--- src/rtl/quad_sine_nco_if.sv ---
// Control and sample bus of the quadrature NCO; the driver holds the master side.
// Inputs are sampled on clk; outputs change on clk and flow only on en_i cycles.
interface quad_sine_nco_if #(
    parameter int PHASE_W = 24,
    parameter int DW      = 16
);
    logic                 en_i;
    logic [PHASE_W-1:0]   freq_i;
    logic                 freq_load_i;
    logic [PHASE_W-1:0]   phase_ofs_i;
    logic                 sync_i;
    logic signed [DW-1:0] sin_o;
    logic signed [DW-1:0] cos_o;
    logic                 valid_o;

    modport master (
        output en_i, freq_i, freq_load_i, phase_ofs_i, sync_i,
        input  sin_o, cos_o, valid_o
    );

    modport slave (
        input  en_i, freq_i, freq_load_i, phase_ofs_i, sync_i,
        output sin_o, cos_o, valid_o
    );
endinterface

--- src/rtl/quad_sine_nco.sv ---
// Quadrature sine/cosine NCO: accumulator, offset + quarter-wave fold, dual-port ROM, sign restore.
// Accumulator value reaches sin_o/cos_o 3 enabled cycles later; en_i = 0 stalls every stage.
module quad_sine_nco #(
    parameter int PHASE_W   = 24,
    parameter int ADDR_BITS = 10,
    parameter int DW        = 16
) (
    input  logic clk,
    input  logic rst,
    quad_sine_nco_if.slave nco
);
    localparam int QA   = ADDR_BITS - 2;
    localparam int QN   = 1 << QA;
    localparam int PEAK = (1 << (DW - 1)) - 1;

    // Half-step sample points make entry i mirror entry QN-1-i exactly, so the
    // bit-inverted index folds quadrants 1 and 3 without an off-by-one.
    function automatic logic [DW-1:0] rom_entry(input int i);
        real x;
        x = real'(PEAK) * $sin((real'(i) + 0.5) * 3.14159265358979323846
                               / real'(1 << (ADDR_BITS - 1)));
        return DW'($rtoi(x + 0.5));
    endfunction

    logic [DW-1:0] rom [QN];
    for (genvar g = 0; g < QN; g++) begin : g_rom
        assign rom[g] = rom_entry(g);
    end

    logic [PHASE_W-1:0]   inc_q, acc_q, acc_d;
    logic [PHASE_W-1:0]   phase;
    logic [ADDR_BITS-1:0] taddr_s, taddr_c;
    logic [QA-1:0]        sin_idx_d, cos_idx_d, sin_idx_q, cos_idx_q;
    logic                 sin_neg1_q, cos_neg1_q, sin_neg2_q, cos_neg2_q;
    logic [DW-1:0]        sin_mag_q, cos_mag_q;
    logic signed [DW-1:0] sin_q, cos_q;
    logic [1:0]           fill_q;
    logic                 valid_q;

    always_comb begin
        acc_d = acc_q + inc_q;
        if (nco.sync_i) acc_d = '0;
    end

    assign phase     = acc_q + nco.phase_ofs_i;
    assign taddr_s   = ADDR_BITS'(phase >> (PHASE_W - ADDR_BITS));
    assign taddr_c   = taddr_s + ADDR_BITS'(QN);
    assign sin_idx_d = taddr_s[QA-1:0] ^ {QA{taddr_s[QA]}};
    assign cos_idx_d = taddr_c[QA-1:0] ^ {QA{taddr_c[QA]}};

    always_ff @(posedge clk or negedge rst) begin
        if (!rst) begin
            inc_q <= '0;
        end else if (nco.freq_load_i) begin
            inc_q <= nco.freq_i;
        end
    end

    always_ff @(posedge clk or negedge rst) begin
        if (!rst) begin
            acc_q      <= '0;
            sin_idx_q  <= '0;
            cos_idx_q  <= '0;
            sin_neg1_q <= 1'b0;
            cos_neg1_q <= 1'b0;
            sin_mag_q  <= '0;
            cos_mag_q  <= '0;
            sin_neg2_q <= 1'b0;
            cos_neg2_q <= 1'b0;
            sin_q      <= '0;
            cos_q      <= '0;
            fill_q     <= 2'd0;
        end else if (nco.en_i) begin
            acc_q      <= acc_d;
            sin_idx_q  <= sin_idx_d;
            cos_idx_q  <= cos_idx_d;
            sin_neg1_q <= taddr_s[ADDR_BITS-1];
            cos_neg1_q <= taddr_c[ADDR_BITS-1];
            sin_mag_q  <= rom[sin_idx_q];
            cos_mag_q  <= rom[cos_idx_q];
            sin_neg2_q <= sin_neg1_q;
            cos_neg2_q <= cos_neg1_q;
            sin_q      <= sin_neg2_q ? -sin_mag_q : sin_mag_q;
            cos_q      <= cos_neg2_q ? -cos_mag_q : cos_mag_q;
            if (fill_q != 2'd3) fill_q <= fill_q + 2'd1;
        end
    end

    // Updated every edge so a stalled cycle reports no new sample.
    always_ff @(posedge clk or negedge rst) begin
        if (!rst) valid_q <= 1'b0;
        else      valid_q <= nco.en_i && (fill_q == 2'd3);
    end

    assign nco.sin_o   = sin_q;
    assign nco.cos_o   = cos_q;
    assign nco.valid_o = valid_q;
endmodule
--- src/flat_wrapper.sv ---
// flat-port wrapper written by rule: the top's interface ports become plain ports
module quad_sine_nco_flat 
#(
    parameter int PHASE_W   = 24,
    parameter int ADDR_BITS = 10,
    parameter int DW        = 16
)
  (clk, rst, nco_en_i, nco_freq_i, nco_freq_load_i, nco_phase_ofs_i, nco_sync_i, nco_sin_o, nco_cos_o, nco_valid_o);
  quad_sine_nco_if #(.PHASE_W(PHASE_W), .DW(DW)) nco_i ();
  input  logic clk;
  input  logic rst;
  input wire logic [$bits(nco_i.en_i)-1:0] nco_en_i;
  input wire logic [$bits(nco_i.freq_i)-1:0] nco_freq_i;
  input wire logic [$bits(nco_i.freq_load_i)-1:0] nco_freq_load_i;
  input wire logic [$bits(nco_i.phase_ofs_i)-1:0] nco_phase_ofs_i;
  input wire logic [$bits(nco_i.sync_i)-1:0] nco_sync_i;
  output wire logic [$bits(nco_i.sin_o)-1:0] nco_sin_o;
  output wire logic [$bits(nco_i.cos_o)-1:0] nco_cos_o;
  output wire logic [$bits(nco_i.valid_o)-1:0] nco_valid_o;
  assign nco_i.en_i = nco_en_i;
  assign nco_i.freq_i = nco_freq_i;
  assign nco_i.freq_load_i = nco_freq_load_i;
  assign nco_i.phase_ofs_i = nco_phase_ofs_i;
  assign nco_i.sync_i = nco_sync_i;
  assign nco_sin_o = nco_i.sin_o;
  assign nco_cos_o = nco_i.cos_o;
  assign nco_valid_o = nco_i.valid_o;
  quad_sine_nco #(.PHASE_W(PHASE_W), .ADDR_BITS(ADDR_BITS), .DW(DW)) u_core (.clk(clk), .rst(rst), .nco(nco_i));
endmodule
--- config.mk ---
export PLATFORM = ihp-sg13g2
export DESIGN_NAME = quad_sine_nco_flat
export DESIGN_NICKNAME = d
export VERILOG_FILES = /design/src/rtl/quad_sine_nco_if.sv /design/src/rtl/quad_sine_nco.sv /design/src/flat_wrapper.sv
export SDC_FILE = /design/constraint.sdc
export NUM_CORES = 1
export LEC_CHECK = 0
export BUFFER_PORTS_ARGS = -buffer_cell sg13g2_buf_2
export CORE_UTILIZATION = 50
export CTS_CLUSTER_SIZE = 4
export DETAILED_ROUTE_END_ITERATION = 12
export GPL_ROUTABILITY_DRIVEN = 0
export HOLD_SLACK_MARGIN = 0.02
export PLACE_DENSITY_LB_ADDON = 0.15
export REMOVE_ABC_BUFFERS = 1
export SYNTH_ARGS = -nofsm -noshare
export SYNTH_HDL_FRONTEND = slang
export SYNTH_SLANG_ARGS = --single-unit
export TNS_END_PERCENT = 50
--- constraint.sdc ---
create_clock -name clk -period 2.21 [get_ports clk]
set_input_delay 0.442 -clock clk [delete_from_list [all_inputs] [get_ports clk]]
set_output_delay 0.442 -clock clk [all_outputs]
set_load 0.02 [all_outputs]
==> summary by stage <==
Clock network
In this run the deepest clock path goes through 3 buffers. The number of clock buffers inserted by TritonCTS is 49. At the later pin of the worst-skew pair, clock insertion delay measures 370 ps. The CTS tree is done. The post-CTS clock slew at the launch and capture registers of the worst setup and hold paths is 20 ps. The number of hold buffers added after cts is 0. The sink count of the clock tree is 133.

The level count of the clock H-tree is 5. Clock tree synthesis selected as its root buffer the cell buf_8.

Setup path
The element type at the critical path end is a register. Data on the critical path is required at its endpoint by 2460 ps. The reg2reg setup slack is -5 ps. Along the worst path, the maximum fanout reaches 6.

The type of the worst setup path is reg -> reg. The kind of launch point of the worst setup path is a register. Data arrives at the worst endpoint at 2460 ps.

Job
The tool flagged a number of max-cap violations equal to 0.

Drt
The average wire length per cell after detail routing is between 30 and 40 um. The via density per instance is 7.40. For this run, design rule violations remaining after detail routing come to 0. In this run the remaining antenna-violating nets after routing total 0. The final wirelength is 87200 um.

The detailed router's first-iteration violation count is 2259. The number of optimization iterations in the first detailed-route pass is 5. Detailed routing inserted a total of 20300 vias.

STA
The transition time at the pin with the least slew margin is approximately 490 ps. The number of failing hold endpoints at the final stage is 0. The final setup skew is a little over 8 ps. The fmax is 0.452 GHz. Headroom to the max-slew limit came out at about four fifths.

The max-fanout violation count is 1. The max-slew violation count is 0. The part of the cycle the worst path needs is 100%. The post-layout minimum cycle time is 2210 ps.

Setup repair after global routing could not meet its margin everywhere. Setup violations remaining at the end of the flow were counted as 1. The final critical-path setup slack is -4.74 ps.

Placement
Prior to clock tree synthesis, the placed netlist has a worst setup slack of -297 ps. The placed instances occupy a cell area of slightly below 30000 um2. Including well taps, the total number of placed cells is 2685. Summed over all nets, the half-perimeter wirelength after detailed placement is 69000 um. The count of buffers added on input and output ports is 85.

Pwr
The leakage power summed over all cells is 1.67 uW. The proportion of power drawn by the clock network is 13.0%. Net switching is 49.9% of the power. The worst-case vdd ir drop is 24.2 mV. For this design the ratio of total power to cell area is 756 nW/um2. The fraction of power consumed by combinational cells is 65.2%.

The sequential group share of total power is 21.8%. The power dissipated by switching net loads is 11800 uW. Internal power comes to about 12000 uW.

Die
The region available for standard cell placement spans 55800 um2. The flow inserted 0 tap cells. 86 I/O pins were placed. The vertical die dimension is between 200 and 300 um. The initial core utilization is 50.9%. The floorplan die width is around 270 um. The floorplan row count is 62.

The floorplan step defined a die boundary enclosing between 70000 and 80000 um2.

Yosys
Summing the sequential cell areas from Yosys gives 22.9% of the chip area. The synthesized netlist contains 37 unique library cells. The synthesized instance count is 2498. For this run, the number of Yosys warnings is 1. The leading area contributor after synthesis is dfrbpq_1. The area share of the leading cell type in the synthesized netlist is 22.9%. The netlist area before placement is 28400 um2. By area the synthesized netlist is led by dfrbpq_1 (23%), o21ai_1 (13%), a21oi_1 (11%). Counting flops and latches in the post-synthesis netlist gives 133. The mean instance size in the synthesized netlist is 11.4 um2.

Final layout
The post-route netlist has 7.50% of its cells at a drive strength greater than 1. The area growth from synthesis to layout is 10.3%. The number of antenna repair diodes is 0. The area of all placed cells without fillers is 31300 um2. The count of nets after finishing is 2798.

For this run, the number of standard cells in the final layout without fillers is 2748. Counting the fill cells in the layout gives between 3000 and 4000. The share of the core filled with cells in the final layout is 56.2%.

Hold path
The path category of the worst min-delay check is in -> reg.

Global route
In the global route stage, overall resource usage came out at between 10 and 15%. The number of global-route vias before repair is 19200. Entering global routing, the biggest net connects 17 pins. The initial antenna violation count is 0. The global-route wire length before repair is 132000 um. For this run the aggregate overflow at the end of global routing stands at 0.

Status
The checks that failed: max-fanout violations, negative setup slack. The flow ran to the end, but the final reports show violations.
area by class of cell:
class	instances	area (um2)	share of cell area, %
repair buffers	539	4240	13.5
clock inverters	5	27.2	0.0869
flip-flops and latches	133	6530	20.8
clock buffers	49	1500	4.80
multi-input cells	1965	18700	59.8
inverters	57	314	1.00
synth_stat cells:
master,count
dfrbpq_1,133
or2_2,2
a21o_1,41
buf_16,1
a22oi_1,106
and2_1,26
xor2_1,22
buf_1,293
and3_1,10
inv_1,55
nor2b_1,39
o21ai_1,397
or3_2,1
nand2b_1,34
or3_1,6
nand3b_1,6
buf_2,17
nor2_1,302
xnor2_1,60
or4_1,3
nand4_1,20
inv_2,2
nor4_1,24
buf_8,8
a21oi_2,4
buf_4,24
or2_1,26
and4_1,1
nor3_1,68
a221oi_1,71
nor4_2,2
mux2_1,42
a21oi_1,337
mux2_2,1
nand3_1,43
nand2_1,267
mux4_1,4
state kept, by name, indices dropped and copies added, names as in the netlist:
name,flops
u_core.acc_q,24
u_core.cos_idx_q,8
u_core.cos_mag_q,15
u_core.cos_neg1_q,1
u_core.cos_neg2_q,1
u_core.fill_q,2
u_core.inc_q,24
u_core.nco.cos_o,16
u_core.nco.sin_o,16
u_core.nco.valid_o,1
u_core.sin_idx_q,8
u_core.sin_mag_q,15
u_core.sin_neg1_q,1
u_core.sin_neg2_q,1
placed cells by master, fill, tap and decap left out, types with 10 or more instances in the layout:
master	count
nor3_1	68
a221oi_1	71
nor4_1	23
nand2b_1	34
buf_8	36
xnor2_1	60
a21oi_1	337
mux2_1	42
buf_2	129
nor2_1	302
and3_1	10
nand4_1	20
a22oi_1	106
or2_1	26
nand2_1	267
o21ai_1	397
and2_1	26
a21o_1	41
inv_1	60
buf_1	401
buf_16	16
xor2_1	22
dfrbpq_1	127
nor2b_1	39
nand3_1	43
through the flow:
| stage | power [uW] | hold WS [ps] | setup TNS (ps) |
|---|---|---|---|
| 6_report | 23700 | 250 | -4.74 |
| 5_1_grt | 25100 | 234 | -2300 |
| 4_1_cts | 23100 | 232 | 0 |
| 3_5_place_dp | 19900 | 283 | -4610 |
| 3_3_place_gp | 19900 | 284 | -2560 |
| 2_1_floorplan | 14400 | 269 | -29790 |
per-layer routing:
| metal | up-vias | track usage [%] | wire length (um) |
|---|---|---|---|
| Metal3 | 1566 | 23.8 | 38400 |
| Metal2 | 9338 | 34.4 | 36100 |
| Metal5 | - | 0.177 | 1060 |
| Metal4 | 127 | 2.19 | 11700 |
| Metal1 | 9294 | - | - |
critical path, stage by stage (launching register included):
cell      delay [ps]
dfrbpq_1         230
nor3_1            70
o21ai_1          230
and2_1           160
nand4_1          120
a221oi_1         240
a21oi_2          130
a221oi_1         150
buf_2            130
o21ai_1           90
a21o_1           170
a21oi_2          100
xor2_1           140
buf_1            100
o21ai_1           50
kinds of logic after synthesis:
family                 share of synthesized area (%)
flip-flops                                      22.9
XOR/XNOR                                        4.19
multiplexers                                    3.29
AND/OR/NAND/NOR                                 25.2
AO/OA/AOI/OAI                                   33.2
buffers and inverters                           11.2
power by group through the flow:
| stage | Combinational (uW) | Clock, uW | Sequential, uW |
|---|---|---|---|
| finish | 15400 | 3070 | 5170 |
| global route | 16600 | 3200 | 5270 |
| CTS | 14800 | 3090 | 5170 |
| detailed placement | 14800 | 0 | 5170 |
| global placement | 14800 | 0 | 5160 |
| floorplan | 8300 | 0 | 6110 |
worst paths after layout:
kind,start,end,cells past startpoint
max in group asynchronous,rst,u_core.inc_q[18]$_DFFE_PN0P_,3
setup reg to reg,u_core.acc_q[5]$_DFFE_PN0P_,u_core.acc_q[23]$_DFFE_PN0P_,14
setup / recovery,u_core.acc_q[5]$_DFFE_PN0P_,u_core.acc_q[23]$_DFFE_PN0P_,14
min in group asynchronous,rst,u_core.nco.cos_o[15]$_DFFE_PN0P_,2
hold / removal,nco_freq_i[5],u_core.inc_q[5]$_DFFE_PN0P_,3
hold reg to reg,u_core.nco.sin_o[15]$_DFFE_PN0P_,u_core.nco.sin_o[15]$_DFFE_PN0P_,2
timing repair:
item	4_1_cts	5_1_grt
resized for setup	1	7
endpoints found under the setup margin	17	24
gates cloned	0	0
setup buffers	3	6
endpoints found under the hold margin	0	0
pin swaps	6	10
No activity file was read; power rests on OpenSTA's default activity.
